==> config.mk <==
export PLATFORM = asap7
export DESIGN_NAME = div_share_ctrl_flat
export DESIGN_NICKNAME = d
export VERILOG_FILES = /design/src/rtl/div_share_if.sv /design/src/rtl/div_share_ctrl.sv /design/src/flat_wrapper.sv
export SDC_FILE = /design/constraint.sdc
export NUM_CORES = 1
export LEC_CHECK = 0
export ABC_AREA = 1
export ABC_CLOCK_PERIOD_IN_PS = 220
export BUFFER_PORTS_ARGS = -buffer_cell BUFx2_ASAP7_75t_R
export CAP_MARGIN = 15
export CORE_MARGIN = 1
export CORE_UTILIZATION = 40
export CORNER = BC
export CTS_CLUSTER_DIAMETER = 10
export DETAILED_ROUTE_END_ITERATION = 12
export HOLD_SLACK_MARGIN = 10.0
export PLACE_DENSITY = 0.75
export SYNTH_ARGS = -nofsm -noshare
export SYNTH_HDL_FRONTEND = slang
export SYNTH_SLANG_ARGS = --single-unit
==> constraint.sdc <==
# times in ps, capacitances in fF
create_clock -name clk -period 220 [get_ports clk]
set_clock_uncertainty 15 [all_clocks]
set_input_delay 44 -clock clk [delete_from_list [all_inputs] [get_ports clk]]
set_output_delay 44 -clock clk [all_outputs]
set_load 2 [all_outputs]
==> src/rtl/div_share_if.sv <==
// Bundle of client request/response lanes and the shared divider handshake.
// The controller uses the slave modport; clients plus divider use the master modport.
interface div_share_if #(
    parameter int W = 5,
    parameter int N = 2
);
    logic [N-1:0]   req_valid;
    logic [N*W-1:0] req_a;
    logic [N*W-1:0] req_b;
    logic [N-1:0]   req_ready;
    logic [N-1:0]   rsp_valid;
    logic [W-1:0]   rsp_q;
    logic [W-1:0]   rsp_r;
    logic           rsp_err;
    logic [N-1:0]   rsp_ready;
    logic           div_start;
    logic [W-1:0]   div_a;
    logic [W-1:0]   div_b;
    logic           div_done;
    logic [W-1:0]   div_q;
    logic [W-1:0]   div_r;

    modport slave (
        input  req_valid, req_a, req_b, rsp_ready, div_done, div_q, div_r,
        output req_ready, rsp_valid, rsp_q, rsp_r, rsp_err, div_start, div_a, div_b
    );

    modport master (
        output req_valid, req_a, req_b, rsp_ready, div_done, div_q, div_r,
        input  req_ready, rsp_valid, rsp_q, rsp_r, rsp_err, div_start, div_a, div_b
    );
endinterface

==> src/rtl/div_share_ctrl.sv <==
// Round-robin scheduler sharing one multi-cycle divider among N clients,
// with divide-by-zero bypass and a hung-divider timeout.
module div_share_ctrl #(
    parameter int W       = 5,
    parameter int N       = 2,
    parameter int TIMEOUT = 64
) (
    input  logic       clk,
    input  logic       reset,
    div_share_if.slave bus
);
    localparam int GW = (N > 1) ? $clog2(N) : 1;
    localparam int TW = $clog2(TIMEOUT + 1);

    typedef enum logic [1:0] {
        S_IDLE  = 2'd0,
        S_ISSUE = 2'd1,
        S_WAIT  = 2'd2,
        S_RESP  = 2'd3
    } state_e;

    state_e        state_q, state_d;
    logic [GW-1:0] gnt_q, gnt_d;
    logic [GW-1:0] last_grant_q, last_grant_d;
    logic [TW-1:0] timer_q, timer_d;
    logic [W-1:0]  div_a_q, div_a_d;
    logic [W-1:0]  div_b_q, div_b_d;
    logic          div_start_q, div_start_d;
    logic [N-1:0]  rsp_valid_q, rsp_valid_d;
    logic [W-1:0]  rsp_q_q, rsp_q_d;
    logic [W-1:0]  rsp_r_q, rsp_r_d;
    logic          rsp_err_q, rsp_err_d;

    logic [GW:0]   sum_s;
    logic [GW:0]   cand_s;
    logic          hit_s;
    logic [GW-1:0] sel_s;
    logic          sel_found_s;
    logic [W-1:0]  sel_a_s;
    logic [W-1:0]  sel_b_s;
    logic [N-1:0]  req_ready_s;

    // Round-robin search starting at the client after the last one served
    always_comb begin
        sum_s       = '0;
        cand_s      = '0;
        hit_s       = 1'b0;
        sel_s       = last_grant_q;
        sel_found_s = 1'b0;
        for (int k = 1; k <= N; k++) begin
            sum_s       = {1'b0, last_grant_q} + (GW+1)'(k);
            cand_s      = (sum_s >= (GW+1)'(N)) ? (sum_s - (GW+1)'(N)) : sum_s;
            hit_s       = !sel_found_s && bus.req_valid[cand_s[GW-1:0]];
            sel_s       = hit_s ? cand_s[GW-1:0] : sel_s;
            sel_found_s = sel_found_s || hit_s;
        end
        sel_a_s = bus.req_a[int'(sel_s)*W +: W];
        sel_b_s = bus.req_b[int'(sel_s)*W +: W];
    end

    // FSM next state plus next values of every registered output
    always_comb begin
        state_d      = state_q;
        gnt_d        = gnt_q;
        last_grant_d = last_grant_q;
        timer_d      = timer_q;
        div_a_d      = div_a_q;
        div_b_d      = div_b_q;
        div_start_d  = 1'b0;
        rsp_valid_d  = rsp_valid_q;
        rsp_q_d      = rsp_q_q;
        rsp_r_d      = rsp_r_q;
        rsp_err_d    = rsp_err_q;
        req_ready_s  = '0;
        case (state_q)
            S_IDLE: begin
                if (sel_found_s) begin
                    req_ready_s = N'(1) << sel_s;
                    gnt_d       = sel_s;
                    if (sel_b_s == '0) begin
                        // Zero divisor answered locally; divider never sees it
                        rsp_valid_d = N'(1) << sel_s;
                        rsp_q_d     = '1;
                        rsp_r_d     = sel_a_s;
                        rsp_err_d   = 1'b1;
                        state_d     = S_RESP;
                    end else begin
                        div_a_d     = sel_a_s;
                        div_b_d     = sel_b_s;
                        div_start_d = 1'b1;
                        state_d     = S_ISSUE;
                    end
                end else begin
                    state_d = S_IDLE;
                end
            end
            S_ISSUE: begin
                timer_d = '0;
                state_d = S_WAIT;
            end
            S_WAIT: begin
                timer_d = timer_q + TW'(1);
                if (bus.div_done) begin
                    rsp_valid_d = N'(1) << gnt_q;
                    rsp_q_d     = bus.div_q;
                    rsp_r_d     = bus.div_r;
                    rsp_err_d   = 1'b0;
                    state_d     = S_RESP;
                end else if (timer_q == TW'(TIMEOUT - 1)) begin
                    rsp_valid_d = N'(1) << gnt_q;
                    rsp_q_d     = '0;
                    rsp_r_d     = '0;
                    rsp_err_d   = 1'b1;
                    state_d     = S_RESP;
                end else begin
                    state_d = S_WAIT;
                end
            end
            S_RESP: begin
                if (bus.rsp_ready[gnt_q]) begin
                    rsp_valid_d  = '0;
                    last_grant_d = gnt_q;
                    state_d      = S_IDLE;
                end else begin
                    state_d = S_RESP;
                end
            end
            default: begin
                state_d = S_IDLE;
            end
        endcase
    end

    // State and output registers, synchronous active-high reset
    always_ff @(posedge clk) begin
        if (reset) begin
            state_q      <= S_IDLE;
            gnt_q        <= '0;
            last_grant_q <= GW'(N - 1);
            timer_q      <= '0;
            div_a_q      <= '0;
            div_b_q      <= '0;
            div_start_q  <= 1'b0;
            rsp_valid_q  <= '0;
            rsp_q_q      <= '0;
            rsp_r_q      <= '0;
            rsp_err_q    <= 1'b0;
        end else begin
            state_q      <= state_d;
            gnt_q        <= gnt_d;
            last_grant_q <= last_grant_d;
            timer_q      <= timer_d;
            div_a_q      <= div_a_d;
            div_b_q      <= div_b_d;
            div_start_q  <= div_start_d;
            rsp_valid_q  <= rsp_valid_d;
            rsp_q_q      <= rsp_q_d;
            rsp_r_q      <= rsp_r_d;
            rsp_err_q    <= rsp_err_d;
        end
    end

    assign bus.req_ready = req_ready_s;
    assign bus.rsp_valid = rsp_valid_q;
    assign bus.rsp_q     = rsp_q_q;
    assign bus.rsp_r     = rsp_r_q;
    assign bus.rsp_err   = rsp_err_q;
    assign bus.div_start = div_start_q;
    assign bus.div_a     = div_a_q;
    assign bus.div_b     = div_b_q;
endmodule

==> src/flat_wrapper.sv <==
// flat-port wrapper written by rule: the top's interface ports become plain ports
module div_share_ctrl_flat 
#(
    parameter int W       = 5,
    parameter int N       = 2,
    parameter int TIMEOUT = 64
)
  (clk, reset, bus_req_valid, bus_req_a, bus_req_b, bus_rsp_ready, bus_div_done, bus_div_q, bus_div_r, bus_req_ready, bus_rsp_valid, bus_rsp_q, bus_rsp_r, bus_rsp_err, bus_div_start, bus_div_a, bus_div_b);
  div_share_if #(.W(W), .N(N)) bus_i ();
  input  logic clk;
  input  logic reset;
  input wire logic [$bits(bus_i.req_valid)-1:0] bus_req_valid;
  input wire logic [$bits(bus_i.req_a)-1:0] bus_req_a;
  input wire logic [$bits(bus_i.req_b)-1:0] bus_req_b;
  input wire logic [$bits(bus_i.rsp_ready)-1:0] bus_rsp_ready;
  input wire logic [$bits(bus_i.div_done)-1:0] bus_div_done;
  input wire logic [$bits(bus_i.div_q)-1:0] bus_div_q;
  input wire logic [$bits(bus_i.div_r)-1:0] bus_div_r;
  output wire logic [$bits(bus_i.req_ready)-1:0] bus_req_ready;
  output wire logic [$bits(bus_i.rsp_valid)-1:0] bus_rsp_valid;
  output wire logic [$bits(bus_i.rsp_q)-1:0] bus_rsp_q;
  output wire logic [$bits(bus_i.rsp_r)-1:0] bus_rsp_r;
  output wire logic [$bits(bus_i.rsp_err)-1:0] bus_rsp_err;
  output wire logic [$bits(bus_i.div_start)-1:0] bus_div_start;
  output wire logic [$bits(bus_i.div_a)-1:0] bus_div_a;
  output wire logic [$bits(bus_i.div_b)-1:0] bus_div_b;
  assign bus_i.req_valid = bus_req_valid;
  assign bus_i.req_a = bus_req_a;
  assign bus_i.req_b = bus_req_b;
  assign bus_i.rsp_ready = bus_rsp_ready;
  assign bus_i.div_done = bus_div_done;
  assign bus_i.div_q = bus_div_q;
  assign bus_i.div_r = bus_div_r;
  assign bus_req_ready = bus_i.req_ready;
  assign bus_rsp_valid = bus_i.rsp_valid;
  assign bus_rsp_q = bus_i.rsp_q;
  assign bus_rsp_r = bus_i.rsp_r;
  assign bus_rsp_err = bus_i.rsp_err;
  assign bus_div_start = bus_i.div_start;
  assign bus_div_a = bus_i.div_a;
  assign bus_div_b = bus_i.div_b;
  div_share_ctrl #(.W(W), .N(N), .TIMEOUT(TIMEOUT)) u_core (.clk(clk), .reset(reset), .bus(bus_i));
endmodule
# Word-level counts from Yosys, hierarchy flattened
# Index checks and enable logic that the tools add are counted.
[word_totals]
reg_bits = 35
input_bits = 37
out_inout_bits = 26
wordCells = 91
[op_classes]
n_addsub = 5
mul = 1
magnitude_cmp = 5
n_eq_ne = 8
n_shift = 4
n_mux = 40
bitwise = 3
n_reduce_logical = 14
[ops]
columns = ["cell", "count"]
rows = [
  ["$shiftx 10x32->5", 2],
  ["$mux 5", 7],
  ["$mux 2", 11],
  ["$pmux 5 s2", 2],
  ["$mux 1", 16],
  ["$pmux 7 s2", 1],
  ["$pmux 2 s4", 1],
  ["$add 7x1->7 const B", 1],
  ["$eq 7x6->1 const B", 1],
  ["$lt 1x2->1 const B", 3],
  ["$ne 2x1->1 const B", 3],
  ["$pmux 2 s3", 1],
  ["$logic_not 5->1", 1],
  ["$reduce_and 5->1", 1],
  ["$eq 2x2->1 const B", 2],
  ["$ge 2x2->1 const B", 2],
  ["$mul 1x3->4 const B", 1],
  ["$reduce_and 2->1", 2],
  ["$reduce_and 4->1", 1],
  ["$reduce_bool 2->1", 2],
  ["$shl 1x1->2 const A", 2],
  ["$ne 3x2->1 const B", 1],
  ["$not 1->1", 3],
  ["$reduce_and 3->1", 1],
  ["11 further kinds", 12],
]

# Longest topological paths before layout
# Gate-level depths: netlist (run 1).
[logic_depth]
depth_word = 14
mapped_depth = 11
mapped_depth_nobuf = 10

# Least setup slack after synthesis (run 1)
# OpenSTA, ideal clock, no wires.
[synth_path]
path_kind = "register -> register"
from = "register u_core.last_grant_q"
to = "register u_core.rsp_r_q[0] (netlist: u_core.bus.rsp_r[0])"
setup_ps = 11.6
t_arrival_ps = 209.2
t_required_ps = 193.4
slack_ps = -15.8
path_stages_with_launch = 11
path_buffers = 1
period_less_slack_ps = 235.8
path_cell_list = "DFFHQNx1 -> INVx3 -> NOR2x2 -> NOR2x2 -> NAND2x2 -> OAI21x1 -> NAND3x1 -> OAI21x1 -> BUFx6f -> NAND3x1 -> AOI21x1"
[synth_between]
elab_chain_len = 13
elab_cells_between_ends = 27
cone_classes = "add/sub (4); mul (1); order compare (2); eq/ne (2); shift (2); mux (11); reduce/logical (5)"
[synth_rtl]
columns = ["item", "line_no", "text"]
rows = [
  ["start: declaration", "div_share_ctrl.sv:24", "logic [GW-1:0] last_grant_q, last_grant_d;"],
  ["start signal: assignment", "div_share_ctrl.sv:139", "last_grant_q <= GW'(N - 1);"],
  ["start signal: assignment", "div_share_ctrl.sv:151", "last_grant_q <= last_grant_d;"],
  ["parallel branches: the longest is 13 deep, another holds $mul 1x3->4", "--", ""],
  ["end signal: assignment", "div_share_ctrl.sv:158", "rsp_r_q <= rsp_r_d;"],
  ["end: declaration", "div_share_ctrl.sv:31", "logic [W-1:0] rsp_r_q, rsp_r_d;"],
]
# Several ways; the timed one is not identified. The select of a mux whose other input is x is not followed.
# A chain may end at the register's enable or synchronous reset.

# Worst setup path after layout (run 1)
[layout_path]
from = "register u_core.last_grant_q"
to = "register u_core.rsp_r_q[3] (netlist: u_core.bus.rsp_r[3])"
# The elaborated chain is that of the path after synthesis.

==> results.md, run 1 <==
- Hold Path End: u_core.bus.div_a[4]
- GRT busiest layer: M2
- Endpoint class of the critical path: flip-flop
- Drt pass-1 iters: 2
- DR DRC count: 0
- Share of cells above drive strength 1: 40.0%
- Number of routed nets with antenna violations: 0
- Synth Register Bits: 35
- Peak supply drop: between 5 and 6 mV
- Port bufs: 62
- Synth unique cells: 25
- Setup CP Type: flip-flop to flip-flop
- Grt M2 use: between 10 and 15%
- Root buffer cell: BUFx2
- Placed insts: between 300 and 400
- Initial Util: between 40% and 50%
- M3 GRT Util: 13.0%
- Starting DRT DRC Count: 29
- Syn_area_per_cell: 0.121 µm²
- Critical Path Source Type: flip-flop
- H-Tree Depth: 2
- CTS Buffer Depth: 2
- Post-synthesis cell count: 260
- Vias in the first global route: around 2400
- Wirelength per Cell: 1.51 µm
- Via density per instance: between 5 and 6
- First-pass GRT wire length: 1060 µm
- Worst-Margin Slew: approximately 74 ps
- GRT Overall Usage: 6.69%
- Power per cell area: around 21000 nW/µm²
- Req. time, crit path: 232 ps
- Post-DP HPWL: 489 µm
- Total CTS buffers: 5
- Final hold violation count: 0
- ANT cells: 0
- Worst Path Max Fanout: 6
- CTS tree: built
- Crit-path leading delay family: simple AND/OR/NAND/NOR gates
- Worst Hold Depth: 3
- Nets@finish: 386
- Clock-pin transition on the worst setup and hold timing paths: 26 ps
- Detailed-route via count: 2434
- R2r startpoint: u_core.last_grant_q
- Worst skew pair latency: about 39 ps
- M4 WL post-DR: 50 µm
- Drt total wl: around 630 µm
- Routability cong.: 0.555
- Period minus WS final: 234 ps
- CP cell instances: BUFx6f > AND2x4 > OAI21x1 > NAND2x1 > NOR2x1 > NAND2x1 > NOR2x1 > AOI21x1 > BUFx6f > OAI21x1 > AOI21x1
- Fmax: 4.28 GHz
- Top-area cell type share of the netlist area: about a third
- CP max stage delay: 55 ps
- Failing checks: setup timing
- Leak: around 0.025 µW
- Worst Slack Setup Final: -13.8 ps
- WP buf/inv: 2
- Grt total ovfl: 0
- Die Y: 10.9 µm
- Slowest CP cell: DFFHQNx2
- Final Cycle Share: 106%
- Ports: 63
- Dominant cell type by area after synthesis: DFFHQNx1
- Die area: 118 µm²
- Wl on M2: roughly 240 µm
- Non-filler cells, final: slightly above 400
- Seq/Total Area, Yosys: 32.4%
- Worst EP arrival: roughly 250 ps
- Pins Over Slew Limit: 0
- RR Endpoint: u_core.bus.rsp_r[3]
- Mapped Area: 31.5 µm²
- Total Power: 877 µW
- FF-to-FF path depth: 11
- Top post-synthesis cells by area: DFFHQNx1, AOI21x1, OAI21x1
- FF-to-FF setup slack: -14 ps
- Hold_sp: reset
- Post-Syn Nets: 297
- Max_slew headroom: about three quarters
- Ys Warns: 1
- CTS Sinks: 35
- Wire length on M3: 300 µm
- M4 Resource Use GR: under 10%
- Maximum number of pins on one net before global-route repair: 18
- Placeable Area: ~76 µm²
- Max Cap Violations: 0
- Die Span X: 10.9 µm
- HP Class: input port to flip-flop
- RSZ-0062 raised after global routing: yes
- Final-report setup violation count: 21
- Post-Route Utilization: a little over half
- Area grow syn2layout: 31.6%
- Run status: complete, but fails checks
- Std-Cell Rows: 32
==> sequential cells by signal (all words and copies together), names as in the netlist <==
name / flops
u_core.bus.div_a: 5
u_core.bus.rsp_err: 1
u_core.bus.rsp_q: 5
u_core.last_grant_q: 1
u_core.bus.rsp_valid: 2
u_core.timer_q: 7
u_core.bus.div_b: 5
u_core.bus.rsp_r: 5
u_core.gnt_q: 1
u_core.state_q: 2
u_core.bus.div_start: 1
==> per-layer routing <==
| layer | vias up | part of all wire [%] |
|---|---|---|
| M7 | - | 0 |
| M6 | 0 | 0 |
| M5 | 0 | 5.3 |
| M4 | 39 | 8.0 |
| M3 | 121 | 48 |
| M2 | 1248 | 39 |
| M1 | 1026 | - |
==> layout by cell type (no fill, tap or decap), drive strengths merged <==
cell,count
AND4,1
OAI21,25
OA21,6
AO21,15
AOI21,30
OR5,2
BUF,100
OR4,2
AND2,15
AO221,1
AOI211,1
AND3,4
INV,53
OA211,5
NAND3,13
OAI22,6
NAND2,14
NOR2,22
DFFHQN,35
==> cells by family after synthesis <==
family	after synthesis	share of synthesized area [%]
buffers and inverters	63	10.9
AOI/OAI and AO/OA	89	32.1
and+or+nand+nor	73	24.5
DFF	35	32.4
==> cell type report <==
type	instances	area, µm²
multi-input cells	162	18.1
inverters	53	2.42
well taps	64	1.87
flip-flops and latches	35	10.2
repair buffers	92	7.80
clock buffers	8	1.06
fillers	405	34.6
==> synth_stat cells <==
cell      count
OA211x2       5
BUFx6f        4
INVx2         2
NOR2x1       18
AO21x1       15
NOR2x2        4
AND2x2       15
BUFx3         1
OAI21x1      25
AOI21x1      30
AOI211x1      1
INVx1        49
INVx3         2
AND4x1        1
OR4x1         2
OR5x1         2
NAND2x2       1
DFFHQNx1     35
NAND3x1      13
OA21x2        6
BUFx2         5
NAND2x1      13
AND3x1        4
OAI22x1       6
AO221x1       1
==> how the worst max path moves through the flow <==
stage | depth (start not counted) | to | start
detailed placement | 12 | u_core.bus.div_a[4] | bus_req_valid[0]
floorplan | 10 | u_core.bus.rsp_r[0] | u_core.last_grant_q
CTS | 12 | u_core.bus.rsp_r[4] | u_core.last_grant_q
global route | 11 | u_core.bus.rsp_r[0] | u_core.last_grant_q
finish | 11 | u_core.bus.rsp_r[3] | u_core.last_grant_q
global placement | 12 | u_core.bus.div_a[0] | bus_req_valid[0]
==> report_power, final <==
part	total, µW	internal (µW)	switching (µW)
clock	205	122	82.5
sequential	303	289	13.8
combinational	369	161	208
==> per-stage QoR <==
step	instance area (µm²)	setup slack (ps)	setup TNS, ps	hold slack (ps)
CTS	41.1	-14.9	-252	15.2
finish	41.5	-13.8	-238	16.0
floorplan	31.6	-9.75	-147	20.1
global route	41.5	-21.4	-444	15.2
global placement	38.7	-9.23	-138	21.3
detailed placement	38.7	-11.2	-187	21.7
==> worst min-delay path, cell delays in order <==
cell and delay [ps]:
BUFx2 18, AOI21x1 8, OA21x2 12
==> timing repair <==
| item | CTS | global route |
|---|---|---|
| hold buffers | 0 | 0 |
| resized for setup | 15 | 3 |
| gates cloned | 2 | 1 |
| pin swaps | 19 | 11 |
| setup buffers | 7 | 2 |
| setup endpoints to repair | 20 | 27 |
(Power assumes the default switching activity.)
==> run 2: changes to the inputs <==
Settings changed: ABC_AREA 1 to not set, PLACE_DENSITY 0.75 to 0.76.
==> run 2 against run 1 <==
Compared with the run above:
- the flow still finishes with violations (setup timing)
- core utilization up 0.95 points
- design area is 4.5% lower
- non-clock buffer count stayed put
- count of clock-buffer cells in the layout unchanged
- final cell count fell by 4.8%
- largest power group is now registers
==> results.md, run 2 <==
- Run status: complete, but fails checks (unchanged)
- Failing checks: setup timing (unchanged)
- Placeable Area: 71.4 µm² (was 76.0 µm²)
- Die Span X: 10.6 µm (was 10.9 µm)
- Sequential cell area: 10.2 µm² (about the same)
- Worst skew pair latency: 39 ps (about the same)
- CTS Buffer Depth: 2 (unchanged)
- Via density per instance: 6.12 (was 5.88)
- Grt total ovfl: 0 (unchanged)
- Top post-synthesis cells by area: DFFHQNx1, AOI211x1, AND3x1 (was DFFHQNx1, AOI21x1, OAI21x1)
- Final Cycle Share: 100% (was 106%)
- Die area: 112 µm² (was 118 µm²)
- Number of routed nets with antenna violations: 0 (unchanged)
- Mapped Area: 29.6 µm² (was 31.5 µm²)
- Ys flop type: DFFHQNx1 (unchanged)
- CTS Sinks: 35 (unchanged)
- HP Class: input port to flip-flop (unchanged)
- Port bufs: 62 (unchanged)
- Post-Route Utilization: 55.5% (was 54.5%)
- M4 Resource Use GR: 2.58% (was 2.61%)
- Peak supply drop: 6.25 mV (was 5.46 mV)
- Nets@finish: 368 (was 386)
- Detailed-route via count: 2412 (was 2434)
- Setup CP Type: flip-flop to output pin (was flip-flop to flip-flop)
- Worst Slack Setup Final: -0.131 ps (was -13.8 ps)
- Top reg by flops: u_core.timer_q (unchanged)
- Final-report setup violation count: 1 (was 21)
- Slowest CP cell: DFFHQNx1 (was DFFHQNx2)
- GRT busiest layer: M2 (unchanged)
- Period minus WS final: 220 ps (was 234 ps)
- Most common cell in the netlist: INVx1 (unchanged)
- Place WS: 4.52 ps (was -11.2 ps)
- Most frequent cells in the layout: BUFx2, INVx1, DFFHQNx1 (unchanged)
- Area grow syn2layout: 33.8% (was 31.6%)
- Worst-Margin Slew: 71.8 ps (was 74.3 ps)
- Routability cong.: 0.536 (was 0.555)
- Synth unique cells: 28 (was 25)
- Starting DRT DRC Count: 28 (was 29)
- Top-area cell type share of the netlist area: 34.5% (was 32.4%)
- Largest register FFs: 7 (unchanged)
- Most common cell on crit path: BUFx6f
- Leak: 0.0239 µW (was 0.0248 µW)
- Post-DP HPWL: 507 µm (was 489 µm)
- Post-synthesis cell count: 242 (was 260)
- Endpoint class of the critical path: output pin (was flip-flop)
- CP max stage delay: 50 ps (was 55 ps)
- Pins Over Slew Limit: 0 (unchanged)
- Ports: 63 (unchanged)
- Ys Warns: 1 (unchanged)
- Req. time, crit path: 161 ps (was 232 ps)
- Synth Register Bits: 35 (unchanged)
- Worst EP arrival: 161 ps (was 245 ps)
- Maximum number of pins on one net before global-route repair: 22 (was 18)
- DR DRC count: 0 (unchanged)
- Max_slew headroom: 77.6% (was 76.8%)
- Post-synth top cells: INVx1, DFFHQNx1, AND3x1 (was INVx1, DFFHQNx1, AOI21x1)
- Max Cap Violations: 0 (unchanged)
- Drt total wl: 653 µm (was 627 µm)
- CP cell instances: OR2x2 > BUFx6f > AND3x4 > BUFx6f (was BUFx6f > AND2x4 > OAI21x1 > NAND2x1 > NOR2x1 > NAND2x1 > NOR2x1 > AOI21x1 > BUFx6f > OAI21x1 > AOI21x1)
- Grt M2 use: 15.3% (was 14.5%)
- Root buffer cell: BUFx2 (unchanged)
- Total CTS buffers: 5 (unchanged)
- Die Y: 10.6 µm (was 10.9 µm)
- Wirelength per Cell: 1.66 µm (was 1.51 µm)
- FILL cells: 394 (was 405)
- Std-Cell Rows: 31 (was 32)
- Multi-input logic area: 17.1 µm² (was 18.1 µm²)
- RSZ-0062 raised after global routing: yes (unchanged)
- Critical Path Source Type: flip-flop (unchanged)
- Post-Syn Nets: 279 (was 297)
- Commonest non-fill, non-tap cell in the layout: BUFx2 (unchanged)
- H-Tree Depth: 2 (unchanged)
- Clock-pin transition on the worst setup and hold timing paths: 28 ps (was 26 ps)
- First-pass GRT wire length: 1060 µm (about the same)
- Power per cell area: 21200 nW/µm² (about the same)
- CTS tree: built (unchanged)
- Drt pass-1 iters: 3 (was 2)
- Seq/Total Area, Yosys: 34.5% (was 32.4%)
- M3 GRT Util: 14.8% (was 13.0%)
- Share of cells above drive strength 1: 43.1% (was 40.0%)
- Final hold violation count: 0 (unchanged)
- GRT Overall Usage: 7.24% (was 6.69%)
- Ys async rst share: 0% (unchanged)
- Vias in the first global route: 2447 (was 2380)
- Fmax: 4.54 GHz (was 4.28 GHz)
- Initial Util: 41.4% (about the same)
- Worst Path Max Fanout: 6 (unchanged)
- Syn_area_per_cell: 0.122 µm² (was 0.121 µm²)
- ANT cells: 0 (unchanged)
- Dominant cell type by area after synthesis: DFFHQNx1 (unchanged)
==> run 2: through the flow <==
step           setup TNS, ps  cell area (µm²)  hold slack, ps  cells  power, µW
2_1_floorplan              0             29.6            22.9    242        487
5_1_grt                -4.89             39.6            14.8    394        862
4_1_cts                -2.75             39.2            14.7    390        837
6_report              -0.131             39.6            14.8    394        841
3_5_place_dp               0             36.8            25.2    375        563
3_3_place_gp               0             36.8            24.9    375        560
==> run 2: cells by family (layout without fill, tap and decap cells) <==
| kind of cell | count (synthesis) | count (layout) | share of synthesized area (%) |
|---|---|---|---|
| AO/OA/AOI/OAI | 80 | 81 | 32.8 |
| AND/OR/NAND/NOR | 77 | 77 | 23.5 |
| buffers and inverters | 49 | 138 | 8.62 |
| flip-flops | 35 | 35 | 34.5 |
| XOR/XNOR | 1 | 1 | 0.542 |
==> run 2: final cells by class <==
class	instances	area share (%)
Inverter	38	4.20
Tap cell	62	4.57
Sequential cell	35	25.8
Multi-Input combinational cell	159	43.3
Timing Repair Buffer	92	18.5
Clock buffer	8	3.72
==> run 2: what timing repair did <==
| item | 4_1_cts | 5_1_grt |
|---|---|---|
| hold endpoints to repair | 5 | 0 |
| setup buffers | 3 | 3 |
| gates resized for setup | 10 | 1 |
| hold buffers | 5 | 0 |
| pin swaps | 3 | 4 |
| endpoints found under the setup margin | 2 | 15 |
| cloned | 0 | 1 |
==> run 2: power breakdown <==
group	internal [µW]	switching (µW)
registers	282	19.0
clock network	182	91.0
logic	131	136
total	595	246
==> run 2: path summary, 6_finish.rpt <==
path,startpoint,endpoint,slack (ps),depth (start not counted)
worst min register to register,u_core.bus.rsp_valid[1],u_core.bus.rsp_valid[1],26,1
worst max-delay path,u_core.last_grant_q,bus_req_ready[0],-0.1,4
worst max register to register,u_core.state_q[0],u_core.bus.div_b[2],5,9
worst min-delay path,bus_div_q[0],u_core.bus.rsp_q[0],15,4
==> run 2: worst max-delay path: cells and delay by family (launching register included) <==
kind,cells,cell delay (ps)
AND/OR/NAND/NOR,2,44
flip-flops,1,50
buffers and inverters,2,27
==> run 2: routing by layer <==
layer | vias to the layer above | wire (µm) | share of wire, %
M1 | 1010 | - | -
M2 | 1233 | 244 | 37
M3 | 127 | 307 | 47
M4 | 42 | 66 | 10
M5 | 0 | 34 | 5.2
M6 | 0 | 0 | 0
M7 | - | 0 | 0
==> run 3: changes to the inputs <==
Settings changed: PLACE_DENSITY 0.76 to 0.69.
==> run 3 against run 2 <==
Compared with the run above:
- the run now ends clean
- count of clock-buffer cells in the layout did not move
- hold slack improved by 1.5 ps
- critical path type unchanged
- fmax rose by 2.1%
- largest power group unchanged
- setup slack improved by 4.6 ps
- register-to-register slack improved by 2 ps
==> results.md, run 3 (synthesis results as in run 2) <==
- Req. time, crit path: 161 ps (about the same)
- Max Cap Violations: 0 (unchanged)
- Clock-pin transition on the worst setup and hold timing paths: 24 ps (was 28 ps)
- Share of cells above drive strength 1: 44.3% (was 43.1%)
- Period minus WS final: 216 ps (was 220 ps)
- Power per cell area: 18000 nW/µm² (was 21200 nW/µm²)
- Drt total wl: 620 µm (was 653 µm)
- Worst Hold Depth: 4 (unchanged)
- DR DRC count: 0 (unchanged)
- Logic pwr share: 38.1% (was 31.8%)
- Std-Cell Rows: 31 (unchanged)
- Part of the power in registers: 42.6% (was 35.8%)
- Peak supply drop: 3.65 mV (was 6.25 mV)
- Detailed-route via count: 2442 (was 2412)
- CTS Sinks: 35 (unchanged)
- Worst EP arrival: 157 ps (was 161 ps)
- Most frequent cells in the layout: BUFx2, INVx1, DFFHQNx1 (unchanged)
- CP max stage delay: 42 ps (was 50 ps)
- Initial Util: 41.4% (unchanged)
- Drt pass-1 iters: 3 (unchanged)
- H-Tree Depth: 2 (unchanged)
- CTS Buffer Depth: 2 (unchanged)
- Pins Over Slew Limit: 0 (unchanged)
- Crit-path leading delay family: buffers and inverters (was flip-flops)
- Max_slew headroom: 79.4% (was 77.6%)
- Fmax: 4.64 GHz (was 4.54 GHz)
- Die area: 112 µm² (unchanged)
- Post-DP HPWL: 486 µm (was 507 µm)
- Run status: finished, final reports clean (was complete, but fails checks)
- Worst-Margin Slew: 66.0 ps (was 71.8 ps)
- Ports: 63 (unchanged)
- Commonest non-fill, non-tap cell in the layout: BUFx2 (unchanged)
- FF-to-FF path depth: 10 (was 9)
- Leak: 0.0235 µW (was 0.0239 µW)
- RR Endpoint: u_core.bus.rsp_r[1] (was u_core.bus.div_b[2])
- Area grow syn2layout: 32.1% (was 33.8%)
- Int Pwr: 474 µW (was 595 µW)
- Hold Path End: u_core.bus.rsp_q[3] (was u_core.bus.rsp_q[0])
- Final-report setup violation count: 0 (was 1)
- Total Power: 705 µW (was 841 µW)
- Psw: 231 µW (was 246 µW)
- CTS tree: built (unchanged)
- FILL cells: 387 (was 394)
- R2r startpoint: u_core.last_grant_q (was u_core.state_q[0])
- Starting DRT DRC Count: 64 (was 28)
- Clock group share of total power: 19.3% (was 32.4%)
- Top reg by flops: u_core.timer_q (unchanged)
- Final hold violation count: 0 (unchanged)
- Nets@finish: 370 (was 368)
- Largest register FFs: 7 (unchanged)
- Total CTS buffers: 5 (unchanged)
- Port bufs: 62 (unchanged)
- Root buffer cell: BUFx2 (unchanged)
- Grt total ovfl: 0 (unchanged)
- ANT cells: 0 (unchanged)
- Slowest CP cell: DFFHQNx1 (unchanged)
- FF-to-FF setup slack: 7 ps (was 5 ps)
- Worst skew pair latency: 38 ps (was 39 ps)
- Via density per instance: 6.17 (was 6.12)
- Hold_sp: bus_div_q[3] (was bus_div_q[0])
- Setup CP Type: flip-flop to output pin (unchanged)
- Die Y: 10.6 µm (unchanged)
- Routability cong.: 0.521 (was 0.536)
- CP cell instances: BUFx3 > NAND2x2 > BUFx6f > AND3x4 > BUFx6f (was OR2x2 > BUFx6f > AND3x4 > BUFx6f)
- HP Class: input port to flip-flop (unchanged)
- Most common cell on crit path: BUFx6f (unchanged)
- First-pass GRT wire length: 1010 µm (was 1060 µm)
- WP buf/inv: 3 (was 2)
- Endpoint class of the critical path: output pin (unchanged)
- Wirelength per Cell: 1.57 µm (was 1.66 µm)
- Critical Path Source Type: flip-flop (unchanged)
- GRT Overall Usage: 6.99% (was 7.24%)
- Vias in the first global route: 2365 (was 2447)
- RSZ-0062 raised after global routing: yes (unchanged)
- Die Span X: 10.6 µm (unchanged)
- Final Cycle Share: 98.0% (was 100%)
- Net Sw Frac: 32.7% (was 29.3%)
- Placeable Area: 71.4 µm² (unchanged)
- Placed insts: 376 (was 375)
- Number of routed nets with antenna violations: 0 (unchanged)
- Non-filler cells, final: 396 (was 394)
- Worst Path Max Fanout: 4 (was 6)
- Maximum number of pins on one net before global-route repair: 22 (unchanged)
## run 3: cell types whose count changed in the layout (fill, tap and decap cells not counted), sizes merged
cell / delta
BUF: +3
AO21: -1
## run 3: worst min-delay path, stage by stage
cell and delay, ps:
BUFx2 10, BUFx2 13, AOI21x1 8, AOI211x1 8
## run 3: layout make-up
cell class                 instances  area (µm²)  area share, %
tap                               62        1.81           4.62
timing repair buffer              95        7.68           19.6
multi-input combinational        158        17.1           43.6
sequential                        35        10.2           26.1
clock buffer                       8       0.671           1.72
inverter                          38        1.66           4.25
## run 3: metal layers
| layer | wire, µm | vias to the layer above | GRT usage, % |
|---|---|---|---|
| M3 | 286 | 118 | 13.6 |
| M4 | 55 | 40 | 2.39 |
| M6 | 0 | 0 | 0 |
| M1 | - | 1012 | - |
| M2 | 239 | 1272 | 15.1 |
| M7 | 0 | - | 0 |
| M5 | 39 | 0 | 3.10 |
## run 3: how the worst max path moves through the flow
stage,start,to,slack (ps),depth (start not counted)
floorplan,u_core.timer_q[0],u_core.state_q[0],6,6
global placement,bus_req_valid[1],u_core.bus.div_a[4],6,7
detailed placement,bus_req_valid[1],u_core.bus.div_a[3],3,7
CTS,u_core.last_grant_q,bus_req_ready[0],0.3,5
global route,u_core.last_grant_q,bus_req_ready[0],-1,5
finish,u_core.last_grant_q,bus_req_ready[0],4,5
## run 3: what timing repair did
item,CTS,global route
setup buffers,8,0
endpoints found under the setup margin,2,2
pin swaps,4,2
hold buffers,5,0
resized for setup,8,8
hold endpoints to repair,5,0
## run 3: power groups by stage
stage / Clock [µW] / Combinational, µW / Sequential, µW
floorplan: 0 / 179 / 309
global placement: 0 / 256 / 310
detailed placement: 0 / 257 / 310
CTS: 139 / 268 / 300
global route: 145 / 282 / 302
finish: 136 / 269 / 300
## run 3: stage by stage
stage	cell area, µm²	worst slack [ps]	utilization [%]	TNS, ps	hold WS, ps
2_1_floorplan	29.6	6.00	-	0	22.9
3_3_place_gp	37.0	6.25	51.8	0	24.3
3_5_place_dp	37.0	2.71	51.8	0	24.3
4_1_cts	39.0	0.294	54.6	0	15.5
5_1_grt	39.1	-1.22	54.8	-1.22	15.1
6_report	39.1	4.47	54.8	0	16.3
